--- src/rtl/uart_mmio_pkg.sv ---
// Shared definitions for the uart_mmio register bridge: register map,
// STATUS/CTRL bit positions and the RX/TX sequencer state encodings.
package uart_mmio_pkg;

  localparam logic [1:0] ADDR_DATA   = 2'd0;
  localparam logic [1:0] ADDR_STATUS = 2'd1;
  localparam logic [1:0] ADDR_CTRL   = 2'd2;

  localparam int ST_RX_VALID   = 0;
  localparam int ST_TX_READY   = 1;
  localparam int ST_TX_OVR     = 2;
  localparam int ST_TX_DRAINED = 3;
  localparam int ST_RXFL       = 4;

  localparam int CTRL_OVR_CLR = 0;
  localparam int CTRL_RX_IE   = 1;
  localparam int CTRL_TX_IE   = 2;

  typedef enum logic [1:0] {
    R_IDLE,
    R_FETCH,
    R_CAPTURE,
    R_GAP
  } rx_state_t;

  typedef enum logic [1:0] {
    T_IDLE,
    T_PUSH,
    T_GUARD
  } tx_state_t;

endpackage

--- src/rtl/uart_rx_prefetch.sv ---
// RX prefetch engine: pops one byte from the UART RX FIFO into a one-byte
// holding register whenever it is empty, then idles to let stale rxmt settle.
module uart_rx_prefetch
  import uart_mmio_pkg::*;
#(
  parameter int RX_FETCH_GAP = 1
) (
  input  logic       clk,
  input  logic       rst,
  input  logic       pop,
  input  logic       rxmt,
  input  logic [7:0] q,
  output logic       rd,
  output logic [7:0] hold,
  output logic       valid
);

  rx_state_t  state, next;
  logic [1:0] gap_cnt;
  logic       gap_done;

  assign gap_done = (gap_cnt == 2'(RX_FETCH_GAP - 1));

  always_comb begin
    next = state;
    case (state)
      R_IDLE:    if (!valid && !rxmt) next = R_FETCH;
      R_FETCH:   next = R_CAPTURE;
      R_CAPTURE: next = R_GAP;
      R_GAP:     if (gap_done) next = R_IDLE;
      default:   next = R_IDLE;
    endcase
  end

  // The FIFO samples rd on the falling edge, so q is stable one cycle later.
  always_ff @(posedge clk) begin
    if (rst) begin
      state   <= R_IDLE;
      gap_cnt <= '0;
      rd      <= 1'b0;
      hold    <= '0;
      valid   <= 1'b0;
    end else begin
      state   <= next;
      rd      <= (state == R_IDLE) && (next == R_FETCH);
      gap_cnt <= (state == R_GAP) ? gap_cnt + 2'd1 : 2'd0;
      if (state == R_CAPTURE) begin
        hold  <= q;
        valid <= 1'b1;
      end else if (pop) begin
        valid <= 1'b0;
      end
    end
  end

endmodule

--- src/rtl/uart_mmio.sv ---
// CPU register window onto the JTAG UART FIFO port with one-byte TX/RX holding
// registers. Define UART_MMIO_IRQ_EN to build in the interrupt enables and irq_o.
module uart_mmio
  import uart_mmio_pkg::*;
#(
  parameter int RX_FETCH_GAP = 1
) (
  input  logic       clk_i,
  input  logic       rst_i,
  input  logic       cs_i,
  input  logic       we_i,
  input  logic [1:0] addr_i,
  input  logic [7:0] wdata_i,
  output logic [7:0] rdata_o,
  output logic       irq_o,
  output logic       uart_nwr_o,
  output logic [7:0] uart_data_o,
  output logic       uart_rd_o,
  input  logic [7:0] uart_data_i,
  input  logic       uart_txmt_i,
  input  logic       uart_txfl_i,
  input  logic       uart_rxmt_i,
  input  logic       uart_rxfl_i
);

  tx_state_t  tx_state, tx_next;
  logic [7:0] tx_hold;
  logic       tx_valid, tx_ovr;
  logic       rx_ie, tx_ie;
  logic [7:0] rx_hold;
  logic       rx_valid;
  logic       rd_access, data_wr, ctrl_wr, rx_pop, tx_go, tx_drained;
  logic [7:0] status, ctrl;

  assign rd_access  = cs_i && !we_i;
  assign data_wr    = cs_i && we_i && (addr_i == ADDR_DATA);
  assign ctrl_wr    = cs_i && we_i && (addr_i == ADDR_CTRL);
  assign rx_pop     = rd_access && (addr_i == ADDR_DATA) && rx_valid;
  assign tx_go      = (tx_state == T_IDLE) && tx_valid && !uart_txfl_i;
  assign tx_drained = !tx_valid && (tx_state == T_IDLE) && uart_txmt_i;

  uart_rx_prefetch #(.RX_FETCH_GAP(RX_FETCH_GAP)) u_rx (
    .clk   (clk_i),
    .rst   (rst_i),
    .pop   (rx_pop),
    .rxmt  (uart_rxmt_i),
    .q     (uart_data_i),
    .rd    (uart_rd_o),
    .hold  (rx_hold),
    .valid (rx_valid)
  );

  always_comb begin
    tx_next = tx_state;
    case (tx_state)
      T_IDLE:  if (tx_go) tx_next = T_PUSH;
      T_PUSH:  tx_next = T_GUARD;
      T_GUARD: tx_next = T_IDLE;
      default: tx_next = T_IDLE;
    endcase
  end

  always_ff @(posedge clk_i) begin
    if (rst_i) tx_state <= T_IDLE;
    else       tx_state <= tx_next;
  end

  // A write landing on the push cycle refills the just-emptied holding register.
  always_ff @(posedge clk_i) begin
    if (rst_i) begin
      tx_hold     <= '0;
      tx_valid    <= 1'b0;
      tx_ovr      <= 1'b0;
      uart_data_o <= '0;
      uart_nwr_o  <= 1'b1;
    end else begin
      uart_nwr_o <= !tx_go;
      if (tx_go) begin
        uart_data_o <= tx_hold;
        tx_valid    <= 1'b0;
      end
      if (data_wr) begin
        if (!tx_valid || tx_go) begin
          tx_hold  <= wdata_i;
          tx_valid <= 1'b1;
        end else begin
          tx_ovr <= 1'b1;
        end
      end
      if (ctrl_wr && wdata_i[CTRL_OVR_CLR]) tx_ovr <= 1'b0;
    end
  end

`ifdef UART_MMIO_IRQ_EN
  always_ff @(posedge clk_i) begin
    if (rst_i) begin
      rx_ie <= 1'b0;
      tx_ie <= 1'b0;
      irq_o <= 1'b0;
    end else begin
      if (ctrl_wr) begin
        rx_ie <= wdata_i[CTRL_RX_IE];
        tx_ie <= wdata_i[CTRL_TX_IE];
      end
      irq_o <= (rx_ie && rx_valid) || (tx_ie && !tx_valid);
    end
  end
`else
  assign rx_ie = 1'b0;
  assign tx_ie = 1'b0;
  assign irq_o = 1'b0;
`endif

  always_comb begin
    status                = '0;
    status[ST_RX_VALID]   = rx_valid;
    status[ST_TX_READY]   = !tx_valid;
    status[ST_TX_OVR]     = tx_ovr;
    status[ST_TX_DRAINED] = tx_drained;
    status[ST_RXFL]       = uart_rxfl_i;
    ctrl                  = '0;
    ctrl[CTRL_RX_IE]      = rx_ie;
    ctrl[CTRL_TX_IE]      = tx_ie;
  end

  always_ff @(posedge clk_i) begin
    if (rst_i) begin
      rdata_o <= '0;
    end else if (rd_access) begin
      case (addr_i)
        ADDR_DATA:   rdata_o <= rx_valid ? rx_hold : 8'h00;
        ADDR_STATUS: rdata_o <= status;
        ADDR_CTRL:   rdata_o <= ctrl;
        default:     rdata_o <= 8'h00;
      endcase
    end
  end

endmodule

--- config.mk ---
export PLATFORM = asap7
export DESIGN_NAME = uart_mmio
export DESIGN_NICKNAME = d
export VERILOG_FILES = /design/src/rtl/uart_mmio_pkg.sv /design/src/rtl/uart_rx_prefetch.sv /design/src/rtl/uart_mmio.sv
export SDC_FILE = /design/constraint.sdc
export NUM_CORES = 1
export LEC_CHECK = 0
export CAP_MARGIN = 20
export CORE_ASPECT_RATIO = 1.2
export CORE_MARGIN = 1
export CORE_UTILIZATION = 45
export CORNER = TC
export DETAILED_ROUTE_END_ITERATION = 12
export DONT_BUFFER_PORTS = 1
export GPL_TIMING_DRIVEN = 0
export MAX_ROUTING_LAYER = M5
export PLACE_DENSITY = 0.58
export SLEW_MARGIN = 20
export SYNTH_ARGS = -nofsm -noshare
export SYNTH_HDL_FRONTEND = slang
export SYNTH_SLANG_ARGS = --single-unit
--- constraint.sdc ---
# times in ps, capacitances in fF
create_clock -name clk_i -period 280 [get_ports clk_i]
set_input_delay 14 -clock clk_i [delete_from_list [all_inputs] [get_ports clk_i]]
set_output_delay 14 -clock clk_i [all_outputs]
set_load 0.5 [all_outputs]
--- asap7_excerpts/config.mk ---
# Some lines of asap7/config.mk
# A value set with ?= is a default, which the design's own settings replace.
export DONT_USE_CELLS          = *x1p*_ASAP7* *xp*_ASAP7*
export DONT_USE_CELLS          += SDF* ICG*
export IO_PLACER_H             ?= M4
export IO_PLACER_V             ?= M5
export MIN_ROUTING_LAYER       ?= M2
export MIN_CLK_ROUTING_LAYER   ?= M4
export MAX_ROUTING_LAYER       ?= M7
--- asap7_excerpts/tech.lef ---
# Some lines of asap7/lef/asap7_tech_1x_201209.lef
LAYER M1
  TYPE ROUTING ;
  DIRECTION VERTICAL ;
  PITCH 0.036 ;
  WIDTH 0.018 ;
END M1
LAYER M2
  TYPE ROUTING ;
  DIRECTION HORIZONTAL ;
  WIDTH 0.018 ;
  PITCH 0.045 0.036 ;
END M2
LAYER M3
  TYPE ROUTING ;
  DIRECTION VERTICAL ;
  PITCH 0.036 ;
  WIDTH 0.018 ;
END M3
LAYER M4
  TYPE ROUTING ;
  DIRECTION HORIZONTAL ;
  PITCH 0.048 ;
  WIDTH 0.024 ;
END M4
LAYER M5
  TYPE ROUTING ;
  DIRECTION VERTICAL ;
  PITCH 0.048 ;
  WIDTH 0.024 ;
END M5
LAYER M6
  TYPE ROUTING ;
  DIRECTION HORIZONTAL ;
  PITCH 0.064 ;
  WIDTH 0.032 ;
END M6
LAYER M7
  TYPE ROUTING ;
  DIRECTION VERTICAL ;
  PITCH 0.064 ;
  WIDTH 0.032 ;
  TYPE ROUTING ;
  DIRECTION VERTICAL ;
END M7
# Some lines of asap7/lef/asap7sc7p5t_28_R_1x_220121a.lef
SITE asap7sc7p5t
  CLASS CORE ;
  SIZE 0.054 BY 0.270 ;
END asap7sc7p5t
--- asap7_excerpts/setRC.tcl ---
# Some lines of asap7/setRC.tcl
# Resistance in kohm and capacitance in fF, per um of wire. Final timing uses extracted values instead.
set_layer_rc -layer M2 -resistance 4.62311E-02 -capacitance 1.84542E-01
set_layer_rc -layer M3 -resistance 3.63251E-02 -capacitance 1.53955E-01
set_layer_rc -layer M4 -resistance 2.03083E-02 -capacitance 1.89434E-01
set_layer_rc -layer M5 -resistance 1.93005E-02 -capacitance 1.71593E-01
set_layer_rc -layer M6 -resistance 1.18619E-02 -capacitance 1.76146E-01
set_layer_rc -layer M7 -resistance 1.25311E-02 -capacitance 1.47030E-01
set_wire_rc -signal -resistance 3.23151E-02 -capacitance 1.73323E-01
set_wire_rc -clock -resistance 5.13971E-02 -capacitance 1.44549E-01
--- asap7_excerpts/cells.lib ---
/* Parts of the Liberty data used for synthesis and timing (excerpt, values as in the source). It
   holds, for a selection of cell families, the type with the most total area after synthesis of run
   1. It also covers part of the worst setup path after synthesis of run 1. Delay tables are given
   for some arcs of that path. Further tables are examples, with their first few index points only.
   Units and nominal conditions, the same in each file, are given once. Other cells, attributes and
   tables are omitted. */
/* asap7/lib/NLDM/asap7sc7p5t_INVBUF_RVT_TT_nldm_220122.lib.gz */
library (asap7sc7p5t_INVBUF_RVT_TT_nldm_211120) {
  delay_model : table_lookup;
  capacitive_load_unit (1,ff);
  leakage_power_unit : "1pW";
  time_unit : "1ps";
  voltage_unit : "1V";
  nom_temperature : 25;
  nom_voltage : 0.7;
  operating_conditions (PVT_0P7V_25C) {
    process : 1;
    temperature : 25;
    voltage : 0.7;
  }
  lu_table_template (delay_template_7x7_x1) {
    variable_1 : input_net_transition;
    variable_2 : total_output_net_capacitance;
  }
  cell (INVx1_ASAP7_75t_R) {
    area : 0.04374;
    leakage_power () {
      value : 51.1588;
    }
    pin (Y) {
      direction : output;
      function : "!A";
      max_capacitance : 46.08;
    }
    pin (A) {
      direction : input;
      capacitance : 0.619928;
    }
  }
  cell (INVx2_ASAP7_75t_R) {
    area : 0.05832;
    pin (Y) {
      direction : output;
      function : "!A";
      max_capacitance : 92.16;
      timing () {
        related_pin : "A";
        timing_sense : negative_unate;
        timing_type : combinational;
        cell_fall (delay_template_7x7_x1) {
          index_1 ("5, 10, 20, 40, 80, 160, 320");
          index_2 ("1.44, 2.88, 5.76, 11.52, 23.04, 46.08, 92.16");
          values ( \
            "5.72438, 8.12161, 12.8499, 22.1735, 40.862, 78.2716, 153.012", \
            "7.30973, 9.83937, 14.5092, 23.8839, 42.5137, 79.938, 154.639", \
            "9.59509, 12.9774, 18.1067, 27.4291, 46.1422, 83.5147, 158.124", \
            "12.5998, 17.2747, 24.2315, 34.7631, 53.3924, 90.5851, 165.239", \
            "16.4394, 22.9061, 32.6405, 46.77, 67.9027, 104.956, 179.416", \
            "21.1929, 30.1373, 43.4081, 62.7872, 91.71, 134.283, 208.809", \
            "26.7563, 38.9331, 57.5861, 84.5454, 124.127, 182.486, 267.653" \
          );
        }
      }
    }
    pin (A) {
      direction : input;
      capacitance : 1.19281;
    }
  }
}
/* asap7/lib/NLDM/asap7sc7p5t_OA_RVT_TT_nldm_211120.lib.gz */
library (asap7sc7p5t_OA_RVT_TT_nldm_211120) {
  power_lut_template (power_template_7x7_x1) {
    variable_1 : input_transition_time;
    variable_2 : total_output_net_capacitance;
  }
  cell (OA211x2_ASAP7_75t_R) {
    area : 0.11664;
    leakage_power () {
      value : 158.446;
    }
    pin (Y) {
      direction : output;
      function : "(A1 * B * C) + (A2 * B * C)";
      max_capacitance : 92.16;
      internal_power () {
        related_pin : "C";
        when : "(!A1 * A2 * B)";
        rise_power (power_template_7x7_x1) {
          index_1 ("5, 10");
          index_2 ("1.44, 2.88, 5.76");
          values ( \
            "0.182451, 0.188444, 0.196101", \
            "0.18054, 0.186668, 0.194851" \
          );
        }
      }
    }
    pin (A1) {
      direction : input;
      capacitance : 0.488092;
    }
    pin (A2) {
      direction : input;
      capacitance : 0.516908;
    }
    pin (B) {
      direction : input;
      capacitance : 0.393812;
    }
    pin (C) {
      direction : input;
      capacitance : 0.404454;
    }
  }
}
/* asap7/lib/NLDM/asap7sc7p5t_SEQ_RVT_TT_nldm_220123.lib */
library (asap7sc7p5t_SEQ_RVT_TT_nldm_220123) {
  power_lut_template (passive_power_template_7x1) {
    variable_1 : input_transition_time;
  }
  cell (DFFHQNx1_ASAP7_75t_R) {
    area : 0.2916;
    leakage_power () {
      value : 229.737;
    }
    pin (QN) {
      direction : output;
      function : "IQN";
      max_capacitance : 46.08;
    }
    pin (CLK) {
      direction : input;
      capacitance : 0.474736;
      internal_power () {
        when : "(!D * !QN)";
        fall_power (passive_power_template_7x1) {
          index_1 ("5, 10");
          values ( \
            "0.573837, 0.570405" \
          );
        }
      }
    }
    pin (D) {
      direction : input;
      capacitance : 0.558822;
    }
    ff (IQN,IQNN) {
      clocked_on : "CLK";
      next_state : "!D";
    }
  }
}
/* asap7/lib/NLDM/asap7sc7p5t_SIMPLE_RVT_TT_nldm_211120.lib.gz */
library (asap7sc7p5t_SIMPLE_RVT_TT_nldm_211120) {
  lu_table_template (delay_template_7x7_x1) {
    variable_1 : input_net_transition;
    variable_2 : total_output_net_capacitance;
  }
  cell (OR2x2_ASAP7_75t_R) {
    area : 0.08748;
    pin (Y) {
      direction : output;
      function : "(A) + (B)";
      max_capacitance : 92.16;
      timing () {
        related_pin : "A";
        timing_sense : positive_unate;
        timing_type : combinational;
        cell_fall (delay_template_7x7_x1) {
          index_1 ("5, 10, 20, 40, 80, 160, 320");
          index_2 ("1.44, 2.88, 5.76, 11.52, 23.04, 46.08, 92.16");
          values ( \
            "23.2918, 26.7255, 32.4017, 42.4112, 61.4513, 99.0137, 173.956", \
            "24.6665, 28.09, 33.7801, 43.8243, 62.8844, 100.444, 175.38", \
            "27.2694, 30.695, 36.3814, 46.4346, 65.4767, 103.042, 177.969", \
            "31.9169, 35.3714, 41.1203, 51.1075, 70.1353, 107.706, 182.579", \
            "38.7276, 42.3863, 48.3044, 58.5858, 77.6791, 115.239, 190.132", \
            "48.0485, 51.9842, 58.2556, 68.774, 88.0652, 125.72, 200.74", \
            "60.8858, 65.2665, 72.0401, 82.9915, 102.564, 140.017, 214.952" \
          );
        }
      }
    }
    pin (A) {
      direction : input;
      capacitance : 0.506717;
    }
    pin (B) {
      direction : input;
      capacitance : 0.520764;
    }
  }
}
; ---- Cells and area after synthesis of run 1, for the excerpt's cell types
[synth_cell_usage]
columns = cell_type, count, area_um2
row1 = DFFHQNx1, 43, 12.539
row2 = OA211x2, 18, 2.100
row3 = INVx1, 38, 1.662
row4 = OR2x2, 3, 0.262
row5 = INVx2, 1, 0.058
row6 = other types (28), 81, 8.967
row7 = all cells, 184, 25.588

; ---- Cell delays on the worst setup path before layout of run 1
; Ideal clock, no wire load.
[synth_launch]
path_type = register -> register
launch_clock_arrival_ps = 0.0
[synth_path_arcs]
columns = cell_type, arc, edge_in_out, input_slew_ps, output_load_fF, arc_delay_ps, out_arrival_ps
row1 = DFFHQNx1, CLK->QN, rise->rise, 0.0, 3.29, 59.9, 59.9
row2 = INVx2, A->Y, rise->fall, 40.5, 2.39, 15.8, 75.6
row3 = OR2x2, A->Y, fall->fall, 17.2, 0.63, 24.6, 100.2
row4 = BUFx3, A->Y, fall->fall, 9.5, 8.14, 26.9, 127.2
row5 = BUFx6f, A->Y, fall->fall, 22.6, 6.24, 24.6, 151.7
row6 = NAND2x1, B->Y, fall->rise, 12.0, 0.39, 9.4, 161.1
row7 = OA211x2, B->Y, rise->rise, 15.6, 0.56, 27.0, 188.1
[synth_capture]
arrival_time_ps = 188.1
required_ps = 259.9
slack_ps = 71.8

==> run summary, run 1 <==
Count of buffer and inverter cells on the critical path: 3. The post-detailed-placement cell area came out at 27.3 um^2. Entering global routing, the biggest net connects 13 pins.

The pin slew with the least headroom to its limit came out at 57.9 ps. On the critical path the largest part of the delay comes from simple AND/OR/NAND/NOR gates. Routability-driven placement finished with a final weighted congestion of 0.558.

The flow ran to the end, and the final reports show no timing, DRC or antenna violations. After floorplanning, the core was sized to cover 55.1 um^2. In the final timing run, aggregate negative setup slack is 0 ps. The peak fanout along the critical path was 8; the layout filler cell count was 299. The mean post-synth cell area was 0.139 um^2. The tools report the endpoint with the worst hold slack as tx_hold[7]. Reported leakage power: 29.1 nW.

The setup skew after layout was 5.80 ps; the flop and latch count out of synthesis was 43. After detailed routing, the total wire length is 488 um. Synthesized area: 25.6 um^2. The critical path is of the flop to flop type. At the worst endpoint, the required time is 323 ps. The most common cell type on the critical path was BUFx2_ASAP7_75t_R. The cell count of the worst hold path was 3; the minimum clock period was 238 ps.

In this run the core area contains 30 standard-cell rows. The synthesized design spends more area on one cell type than any other, namely DFFHQNx1_ASAP7_75t_R. Across the run, the number of max-cap violations was 0. Element type at the critical path end: a flop.

At the end of the flow, the number of nets in the layout was 280. The tools report the startpoint of the worst-slack reg-to-reg timing path as u_rx.valid. Dividing total power by cell area gives a power density of 10600 nW/um^2. The tools report the post-synthesis cell type count as 33. The logs give 2 for the H-tree depth and 4.20 GHz for the achievable frequency. The internal power consumption came out at 0.253 mW.

Setup repair after global routing left no endpoint under its margin. The I/O pin count was 45. After clock tree synthesis, the clock-pin slew on the worst setup and hold paths is 36 ps. The area of the multi-input gates was 10.2 um^2; the smallest hold slack was 3.69 ps. The via count normalized by instance count came out at 5.85. The worst setup path is launched from a flop. The tools report the reported net switching power as 0.0902 mW. In the finished design, the share of the clock period the worst path needs comes to 85.0%.

The endpoint identified for the worst register-to-register timing path is rdata_o[3]. Relative to the synthesized area, the layout overhead comes to 26.8%. The antenna diode count is 0, and the average wire per cell in the routed design is 1.55 um. The run gives 43 as the number of sinks driven by the clock tree.

The root buffer cell chosen for the clock tree is BUFx2_ASAP7_75t_R. In this run the biggest area consumer among cell types represents 49.0% of the synthesized area. Clock tree synthesis inserted a total of 5 buffers. Sequential cells burn 59.7% of the power. The register area is 12.5 um^2. The number of resized instances in the post-cts repair step was 0. The wire length of the first global-routing pass was 785 um; the depth of the most critical reg-to-reg path was 7. VDD sags by at most 2590 uV.

After clock tree synthesis, the setup repair step added 0 buffers. The total track usage is 8.79%, and the arrival time of data at the critical path endpoint is 281 ps. For this run, the leading register cell type out of synthesis is DFFHQNx1_ASAP7_75t_R.

For the post-route total power, the log shows 0.343 mW. Walking the worst path, the cells encountered are OR2x2 -> OR4x1 -> BUFx2 -> BUFx6f -> OAI22x1 -> OA21x2 -> BUFx2. The number of warnings reported in the yosys synthesis log was 1. The slowest cell on the critical path is DFFHQNx1_ASAP7_75t_R. The startpoint identified for the worst hold timing path is wdata_i[7]. The clock latency on the worst-skew pair was 54 ps. Setup violations remaining at the end of the flow were counted as 0. With fillers left out, the area of the finished cells amounts to 32.4 um^2. In the synthesized netlist, the number of instances is 184. The routed layout has 1838 vias. The total overflow left after global routing is 0. The number of remaining DRC errors was 0; the share of post-route cells with drive strength above 1 was 46.5%. Measured along the y axis, the die boundary spans 10.3 um. Sequential cells were found to cover 49.0% of the synthesized design area. The clock passes through at most 2 buffers. The slack of the worst reg-to-reg path was 42 ps; the die footprint was 91.1 um^2.

After legalization and detailed placement, the total HPWL measured 338 um. After synthesis, the share of flip-flops with an asynchronous set or reset is 0%. The number of global-route vias before repair was 1788. Net switching is 26.3% of the power. The detail route stage leaves a number of antenna-violating nets equal to 0.

The tightest min-delay check is of the input port to flop type. The combinational group share of total power was 17.2%; the delay of the slowest critical-path stage was 63 ps. TritonCTS built the clock tree. The clock network is responsible for 23.2% of the overall power. The tools report the first-pass iteration count of the detailed router as 2. The run gives 0 as the number of pins exceeding their max-slew limit in the final report. By area the synthesized netlist is led by DFFHQNx1_ASAP7_75t_R (49%), OA211x2_ASAP7_75t_R (8.2%), OAI22x1_ASAP7_75t_R (6.8%), INVx1_ASAP7_75t_R (6.5%), NAND2x1_ASAP7_75t_R (4.1%). The overall die width is 8.88 um, and the effective utilization at floorplan is 46.4%.

The worst pin sits at a relative slew slack of 81.9%. The first routing iteration left 33 violations. For the number of buffers inserted by hold repair at cts, the log shows 52.

The number of endpoints with negative hold slack in the final report was 0; the number of port buffers was 0. The number of nets handed over by synthesis was 210.
layout by cell type (no fill, tap or decap), drive strengths merged, types with 3 or more instances in the layout:
| master | count |
|---|---|
| BUF | 79 |
| OR4 | 4 |
| NAND2 | 14 |
| AND2 | 4 |
| AO21 | 11 |
| DFFHQN | 43 |
| INV | 41 |
| OAI22 | 12 |
| AND5 | 3 |
| OA211 | 18 |
| OR2 | 3 |
| NOR2 | 4 |
| AND3 | 3 |
synthesized netlist by cell type (all sizes together) (2+ instances only):
library cell  instances
INV                  40
AND2                  4
AOI21                 2
AND5                  3
OA211                18
OA222                 2
BUF                  10
OAI21                 2
OA21                  2
OR2                   3
AO21                 11
AND3                  3
DFFHQN               43
OR4                   4
OAI22                12
NAND2                14
NOR2                  4
worst min-delay path, delay by kind of cell:
| family | cells | cell delay [ps] |
|---|---|---|
| AO/OA/AOI/OAI | 1 | 29 |
| buffers and inverters | 2 | 33 |
layer usage:
metal / track usage [%] / share of wire [%] / routed length (um)
M2: 13.4 / 38 / 183
M6: - / 0 / 0
M7: - / 0 / 0
M4: 3.33 / 8.6 / 42
M5: 3.01 / 5.1 / 25
M3: 13.4 / 48 / 235
through the flow:
stage          utilization [%]  std cells  setup WS (ps)
2_1_floorplan                -        184           71.8
3_3_place_gp              49.6        244           62.2
3_5_place_dp              49.6        244           61.0
4_1_cts                   57.4        303           44.5
5_1_grt                   58.9        314           36.5
6_report                  58.9        314           41.9
layout make-up:
class / instances / share of cell area (%)
buffer: 10 / 3.15
clock buffer: 6 / 1.35
clock inverter: 1 / 0.225
inverter: 40 / 5.53
multi-input combinational: 90 / 31.4
sequential: 43 / 38.7
tap: 60 / 5.39
tie: 1 / 0.135
timing repair buffer: 63 / 14.2
flip-flops by register name (all words and copies together) (netlist names):
register	cells
u_rx.valid	1
uart_nwr_o	1
tx_ovr	1
u_rx.hold	8
u_rx.state	2
tx_valid	1
uart_data_o	8
rdata_o	8
tx_hold	8
u_rx.rd	1
u_rx.gap_cnt	2
tx_state	2
how the worst max path moves through the flow:
stage,cells past startpoint,to,start
global placement,6,u_rx.hold[7],u_rx.state[0]
CTS,7,rdata_o[3],u_rx.valid
global route,7,u_rx.hold[7],u_rx.state[0]
detailed placement,6,u_rx.hold[7],u_rx.state[0]
finish,7,rdata_o[3],u_rx.valid
floorplan,6,u_rx.hold[7],u_rx.state[0]
power by group through the flow:
stage | clock, mW | sequential (mW) | combinational [mW]
6_report | 0.0795 | 0.205 | 0.0590
5_1_grt | 0.0847 | 0.205 | 0.0622
4_1_cts | 0.0809 | 0.205 | 0.0566
3_5_place_dp | 0 | 0.213 | 0.0416
2_1_floorplan | 0 | 0.212 | 0.0377
3_3_place_gp | 0 | 0.213 | 0.0409
logic make-up after synthesis:
| family | count (synthesis) | share of synthesized area, % |
|---|---|---|
| compound gates | 50 | 23.5 |
| xor+xnor | 1 | 0.627 |
| buf+inv | 50 | 11.0 |
| flops | 43 | 49.0 |
| other cells | 1 | 0.171 |
| simple gates | 39 | 15.7 |
(Power assumes the default switching activity.)
==> run 2: changes to the inputs <==
==> constraint.sdc (replaced) <==
# times in ps, capacitances in fF
create_clock -name clk_i -period 230 [get_ports clk_i]
set_input_delay 11.5 -clock clk_i [delete_from_list [all_inputs] [get_ports clk_i]]
set_output_delay 11.5 -clock clk_i [all_outputs]
set_load 0.5 [all_outputs]
==> run 2 against run 1 <==
Sequential power is 21% higher; final area is 0.90% higher; clock skew is 0.26 ps higher; cell count is 1.3% higher; global-route usage is 0.17 points higher; die area stayed put; critical path depth is 1 lower; critical endpoint unchanged; largest power group unchanged; highest routed layer unchanged.
==> run summary, run 2 (synthesis results as in run 1) <==
The peak fanout along the critical path came out at 8 (unchanged). The tools report the first-pass iteration count of the detailed router as 4 (+2). Most common cell after layout, fill and taps aside: BUFx2_ASAP7_75t_R. The largest net degree at the start of global routing is 13 (unchanged). The H-tree depth was 2 (unchanged); the total of max-cap violations was 0 (unchanged). The core outline area was 55.1 um^2 (unchanged); the M2 wire length was 184 um (+0.55%). The post-route cell area was 32.7 um^2 (+0.90%); the share of post-route cells with drive strength above 1 was 47.3% (+0.83 points).

The die height works out to 10.3 um (unchanged). The element type at the critical path end is a flop. Startpoint type of the worst setup path: a flop. The number of pins exceeding their max-slew limit in the final report came out at 0 (unchanged).

Setup repair after global routing left no endpoint under its margin. The class of the most critical hold timing path was input port to flop. The antenna diode count is 0 (unchanged), and the number of endpoints with negative hold slack in the final report is 0 (unchanged).

The required arrival time at the worst endpoint was 273 ps (-50 ps). The overall die width was 8.88 um (unchanged). The vias after detailed routing was 1846 (+0.44%). Arrival time of data at the critical path endpoint: 267 ps (-14 ps). The setup skew after layout was 6.06 ps (+0.257 ps).

The run finished with clean final reports. Number of standard-cell rows in the floorplan: 30 (unchanged). The number of remaining DRC errors is 0 (unchanged), and the achievable frequency is 4.46 GHz (+6.1%). The number of buffers between clock root and the deepest sink was 2 (unchanged). CTS clock-pin slew for the worst setup and hold paths: 40 ps (+3 ps). For the M3 layer wire length in the routed design, the log shows 235 um (unchanged). The number of DRC markers in iteration 0 is 35 (+6.1%). The routed length on M4 came out at 43 um (+2.4%). The headroom to the max-slew limit was 81.4% (-0.48 points). The I/O pin count is 45 (unchanged). Count of antenna-violating nets left after detailed routing: 0 (unchanged). The global-route congestion overflow total came out at 0 (unchanged). The reported leakage power is 28.9 nW (-0.86%), and the total detailed-routing wirelength is 490 um (+0.41%). Total track usage: 8.96% (+0.17 points). The run gives 1824 (+2.0%) as the number of global-route vias before repair. The number of sinks driven by the clock tree came out at 43 (unchanged). The worst IR drop on VDD is 3160 uV (+22%), and the clock latency on the worst-skew pair is 55 ps (about the same). The critical path is of the flop to flop type. The post-detailed-placement cell area came out at 27.3 um^2 (unchanged). Least setup slack across all paths after layout: 5.54 ps (-36.4 ps).

The layout-stage area growth over the synthesis result is 27.9%, and the half-perimeter wire length of the detailed placement result is 338 um (unchanged). For the summed negative setup slack over all endpoints, the log shows 0 ps (unchanged). The tree is rooted in a BUFx2_ASAP7_75t_R. TritonCTS built the clock tree.

The logs give 5 (unchanged) for the number of buffers created by CTS and 59.4% (+0.53 points) for the final core area utilization. The average wire per cell in the routed design is 1.54 um (-0.85%), and the pin slew with the least headroom to its limit is 59.4 ps (+1.54 ps). The minimum clock period works out to 224 ps (-13.6 ps).

The minimum setup slack after placement is 11.0 ps (-50.0 ps), and the post-CTS setup repair buffer count is 0 (unchanged). The tools report the global placer's final weighted congestion as 0.558 (unchanged). The total power density per cell area works out to 12800 nW/um^2 (+21%). The setup-violating endpoint count in the final report was 0 (unchanged).

For the effective utilization at floorplan, the log shows 46.4% (unchanged). The number of port buffers was 0 (unchanged). The top cell types in the final layout, fill and taps aside, are BUFx2_ASAP7_75t_R (77), DFFHQNx1_ASAP7_75t_R (43), INVx1_ASAP7_75t_R (38).

The number of resized instances in the post-cts repair step is 0 (unchanged). The via count normalized by instance count is 5.81 (-0.83%), and the post-route total power is 0.420 mW (+22%). The wire length of the first global-routing pass is 803 um (+2.3%), and the part of the cycle the worst path needs is 97.6% (+13 points). The die footprint is 91.1 um^2 (unchanged).

For the count of nets after finishing, the log shows 284 (+1.4%).
==> run 2: changes by cell type in the layout (fill, tap and decap cells not counted), sizes merged <==
cell,change
BUF,+4
==> run 2: layout make-up <==
class                           count  area [um^2]
Fill cell                         302         22.4
Multi-Input combinational cell     90         10.2
Timing Repair Buffer               67         4.88
Inverter                           40         1.79
Tap cell                           60         1.75
Clock buffer                        6        0.437
Buffer                             10         1.02
Sequential cell                    43         12.5
Tie cell                            1       0.0437
Clock inverter                      1       0.0729
==> run 2: critical path, stage by stage, from the launching register on <==
cell and delay, ps:
DFFHQNx1_ASAP7_75t_R 63, OR2x2_ASAP7_75t_R 30, OR4x1_ASAP7_75t_R 41, BUFx6f_ASAP7_75t_R 24, OAI22x1_ASAP7_75t_R 14, OA21x2_ASAP7_75t_R 24, BUFx2_ASAP7_75t_R 17
==> run 2: per-stage QoR <==
stage | hold WS (ps) | instances
final | 2.33 | 318
after global routing | 0.888 | 318
after CTS | 0.181 | 315
after detailed placement | 26.9 | 244
after global placement | 26.3 | 244
after floorplan | 25.0 | 184
==> run 2: what timing repair did <==
action	4_1_cts	5_1_grt
endpoints found under the setup margin	0	0
hold endpoints to repair	31	3
hold buffers	64	3
==> run 2: worst paths after layout <==
check | start | endpoint | slack [ps] | cells past startpoint
hold reg to reg | uart_data_o[7] | uart_data_o[7] | 51 | 1
hold / removal | addr_i[0] | tx_ovr | 2 | 4
setup / recovery | u_rx.valid | rdata_o[3] | 6 | 6
setup reg to reg | u_rx.valid | rdata_o[3] | 6 | 6
==> run 2: routing by layer <==
metal | track usage [%] | up-vias | part of all wire [%]
M1 | - | 760 | -
M2 | 13.6 | 958 | 38
M3 | 13.7 | 96 | 48
M4 | 3.38 | 32 | 8.8
M5 | 3.01 | 0 | 5.1
M6 | - | 0 | 0
M7 | - | - | 0
==> run 2: power breakdown <==
group	total, mW	internal [mW]	leakage (nW)	switching [mW]
Clock	0.0975	0.0284	0.486	0.0691
Sequential	0.249	0.239	9.49	0.0104
Combinational	0.0736	0.0421	18.9	0.0315
Total	0.420	0.309	28.9	0.111
==> run 3: changes to the inputs <==
--- a/config.mk
+++ b/config.mk
@@ -14,7 +14,7 @@
 export DONT_BUFFER_PORTS = 1
 export GPL_TIMING_DRIVEN = 0
 export MAX_ROUTING_LAYER = M5
-export PLACE_DENSITY = 0.58
+export PLACE_DENSITY = 0.71
 export SLEW_MARGIN = 20
 export SYNTH_ARGS = -nofsm -noshare
 export SYNTH_HDL_FRONTEND = slang
==> run 3 against run 2 <==
Global-route usage is 0.46 points higher; worst setup slack hardly changed; final area is 3.8% higher; critical path depth is 1 lower; hold slack better by 2.1 ps; wire length is 5.7% higher; clock skew is 0.26 ps higher; count of clock-buffer cells in the layout is 2 higher; non-clock buffer count is 8 higher; core utilization is 2.3 points higher; die area stayed put; highest routed layer unchanged.
==> run summary, run 3 (synthesis results as in run 1) <==
Wire length of the first global-routing pass: 842 um (+4.9%). Global placer's final weighted congestion: 0.587 (+5.3%). STA classifies the critical path endpoint as a flop. Endpoint with the worst hold slack: rdata_o[1]. The reported leakage power is 31.3 nW (+8.3%), and the number of port buffers is 0 (unchanged). For the required arrival time at the worst endpoint, the log shows 274 ps (about the same). TritonCTS built the clock tree.

The library cells used most frequently in the layout, excluding fill and tap cells, are BUFx2_ASAP7_75t_R (78), DFFHQNx1_ASAP7_75t_R (43), INVx1_ASAP7_75t_R (38). The non-filler instance count after layout is 327 (+2.8%). The count of antenna-violating nets left after detailed routing came out at 0 (unchanged). Arrival time of data at the critical path endpoint: 268 ps (about the same). Count of nets after finishing: 292 (+2.8%).

The tools report the root cell of the clock tree as BUFx2_ASAP7_75t_R. In this run the critical register-to-register path is captured at u_rx.hold[4]. In this run the critical register-to-register path is launched from u_rx.state[1]. The logs give 0 (unchanged) for the total of max-cap violations and 0 (unchanged) for the number of remaining DRC errors.

The area of the multi-input gates is 10.2 um^2 (unchanged). The slowest stage of the critical path is the DFFHQNx1_ASAP7_75t_R cell. Number of standard-cell rows in the floorplan: 30 (unchanged). The number of pins exceeding their max-slew limit in the final report is 0 (unchanged). The cell count of the worst hold path works out to 4 (unchanged). The tools report the number of buffers created by CTS as 5 (unchanged).

The run gives 6.32 ps (+0.261 ps) as the setup skew after layout. The delay of the slowest critical-path stage came out at 78 ps (+15 ps). The tools report the effective utilization at floorplan as 46.4% (unchanged). The logs give 9.42% (+0.46 points) for the total track usage and 0 (unchanged) for the number of endpoints with negative hold slack in the final report.

The run gives 14 (+1) as the largest net degree at the start of global routing. The run gives 0 ps (unchanged) as the summed negative setup slack over all endpoints. The worst hold path begins at addr_i[1]. The tools report the core outline area as 55.1 um^2 (unchanged).

The tools report the antenna diode count as 0 (unchanged). Achievable frequency: 4.46 GHz (about the same). The first-pass iteration count of the detailed router was 4 (unchanged).

The die height works out to 10.3 um (unchanged). The half-perimeter wire length of the detailed placement result was 346 um (+2.3%); the global-route congestion overflow total was 0 (unchanged). The cell count after placement is 244 (unchanged). The I/O pin count is 45 (unchanged), and the total detailed-routing wirelength is 518 um (+5.7%). The share of post-route cells with drive strength above 1 was 49.1% (+1.8 points).

The part of the cycle the worst path needs came out at 97.6% (about the same). The worst setup path is launched from a flop. The tightest min-delay check is of the input port to flop type. The tools report the number of sinks driven by the clock tree as 43 (unchanged).

The via count normalized by instance count was 5.84 (+0.62%). The run gives 2 (unchanged) as the H-tree depth. The layout-stage area growth over the synthesis result was 32.8%; the depth of the most critical reg-to-reg path was 5 (-1). The overall die width is 8.88 um (unchanged), and the slack of the worst reg-to-reg path is 6 ps (about the same). Number of global-route vias before repair: 1937 (+6.2%). The flow ran to the end, and the final reports show no timing, DRC or antenna violations. Number of buffers between clock root and the deepest sink: 2 (unchanged). Cell type group with the largest total delay on the critical path: flip-flops. The library cell used most frequently in the layout, excluding fill and tap cells, is BUFx2_ASAP7_75t_R. For the number of DRC markers in iteration 0, the log shows 25 (-29%). The minimum clock period came out at 224 ps (-0.0160 ps). The peak fanout along the critical path was 10 (+2); the headroom to the max-slew limit was 81.5% (+0.091 points). The count of buffer and inverter cells on the critical path was 3 (+1); the vias after detailed routing was 1910 (+3.5%). The worst setup path is of the flop to flop kind.

The die footprint came out at 91.1 um^2 (unchanged). The total power density per cell area is 14300 nW/um^2 (+11%), and the layout filler cell count is 284 (-6.0%). The pin slew with the least headroom to its limit is 59.1 ps (-0.290 ps), and the clock latency on the worst-skew pair is 56 ps (about the same).

For the number of resized instances in the post-cts repair step, the log shows 0 (unchanged). Average wire per cell in the routed design: 1.58 um (+2.8%). The logs give 2900 uV (-8.3%) for the worst IR drop on VDD and 12.5 um^2 (unchanged) for the register area. The CTS clock-pin slew for the worst setup and hold paths is 41 ps (about the same). The critical path goes through OR2x2 -> BUFx3 -> BUFx6f -> OA211x2 -> BUFx2. The setup-violating endpoint count in the final report is 0 (unchanged).
## run 3: worst max-delay path by stage
stage               slack (ps)      endpoint     startpoint  cells past startpoint
detailed placement          11  u_rx.hold[7]  u_rx.state[0]                      6
floorplan                   22  u_rx.hold[7]  u_rx.state[0]                      6
global placement            12  u_rx.hold[7]  u_rx.state[0]                      6
finish                       6  u_rx.hold[4]  u_rx.state[1]                      5
global route              -0.4    rdata_o[3]     u_rx.valid                      6
CTS                          6    rdata_o[3]     u_rx.valid                      6
## run 3: area by class of cell
type                            count  share of cell area (%)
Buffer                             10                    3.00
Clock buffer                        8                    3.17
Inverter                           40                    5.28
Multi-Input combinational cell     90                    30.0
Sequential cell                    43                    36.9
Tap cell                           60                    5.15
Tie cell                            1                   0.129
Timing Repair Buffer               75                    16.4
## run 3: power breakdown
group          internal [mW]  switching (mW)
combinational         0.0445          0.0337
sequential             0.239          0.0101
clock                 0.0875          0.0718
## run 3: routing by layer
layer / vias up / routed length [um] / track usage, %
M1: 777 / - / -
M2: 994 / 180 / 13.9
M3: 113 / 255 / 15.0
M4: 26 / 58 / 3.56
M5: 0 / 23 / 2.87
M6: 0 / 0 / -
M7: - / 0 / -
## run 3: timing repair
action	4_1_cts	5_1_grt
endpoints found under the hold margin	31	4
setup buffers	0	7
endpoints found under the setup margin	0	8
hold buffers	64	4
## run 3: stage by stage
step           setup slack, ps  total power, mW  util (%)  cell area [um^2]  hold slack (ps)
6_report                  5.55            0.487      61.7              34.0             4.47
5_1_grt                 -0.362            0.497      61.7              34.0             1.97
4_1_cts                   5.55            0.483      60.0              33.1            0.283
3_5_place_dp              10.5            0.310      49.6              27.3             26.5
3_3_place_gp              12.0            0.309      49.6              27.3             26.2
2_1_floorplan             21.8            0.304         -              25.6             25.0
## run 3: tightest hold or removal path: cells and delay by family
family	cells	cell delay [ps]
AO/OA/AOI/OAI	2	29
buffers and inverters	1	17
AND/OR/NAND/NOR	1	23
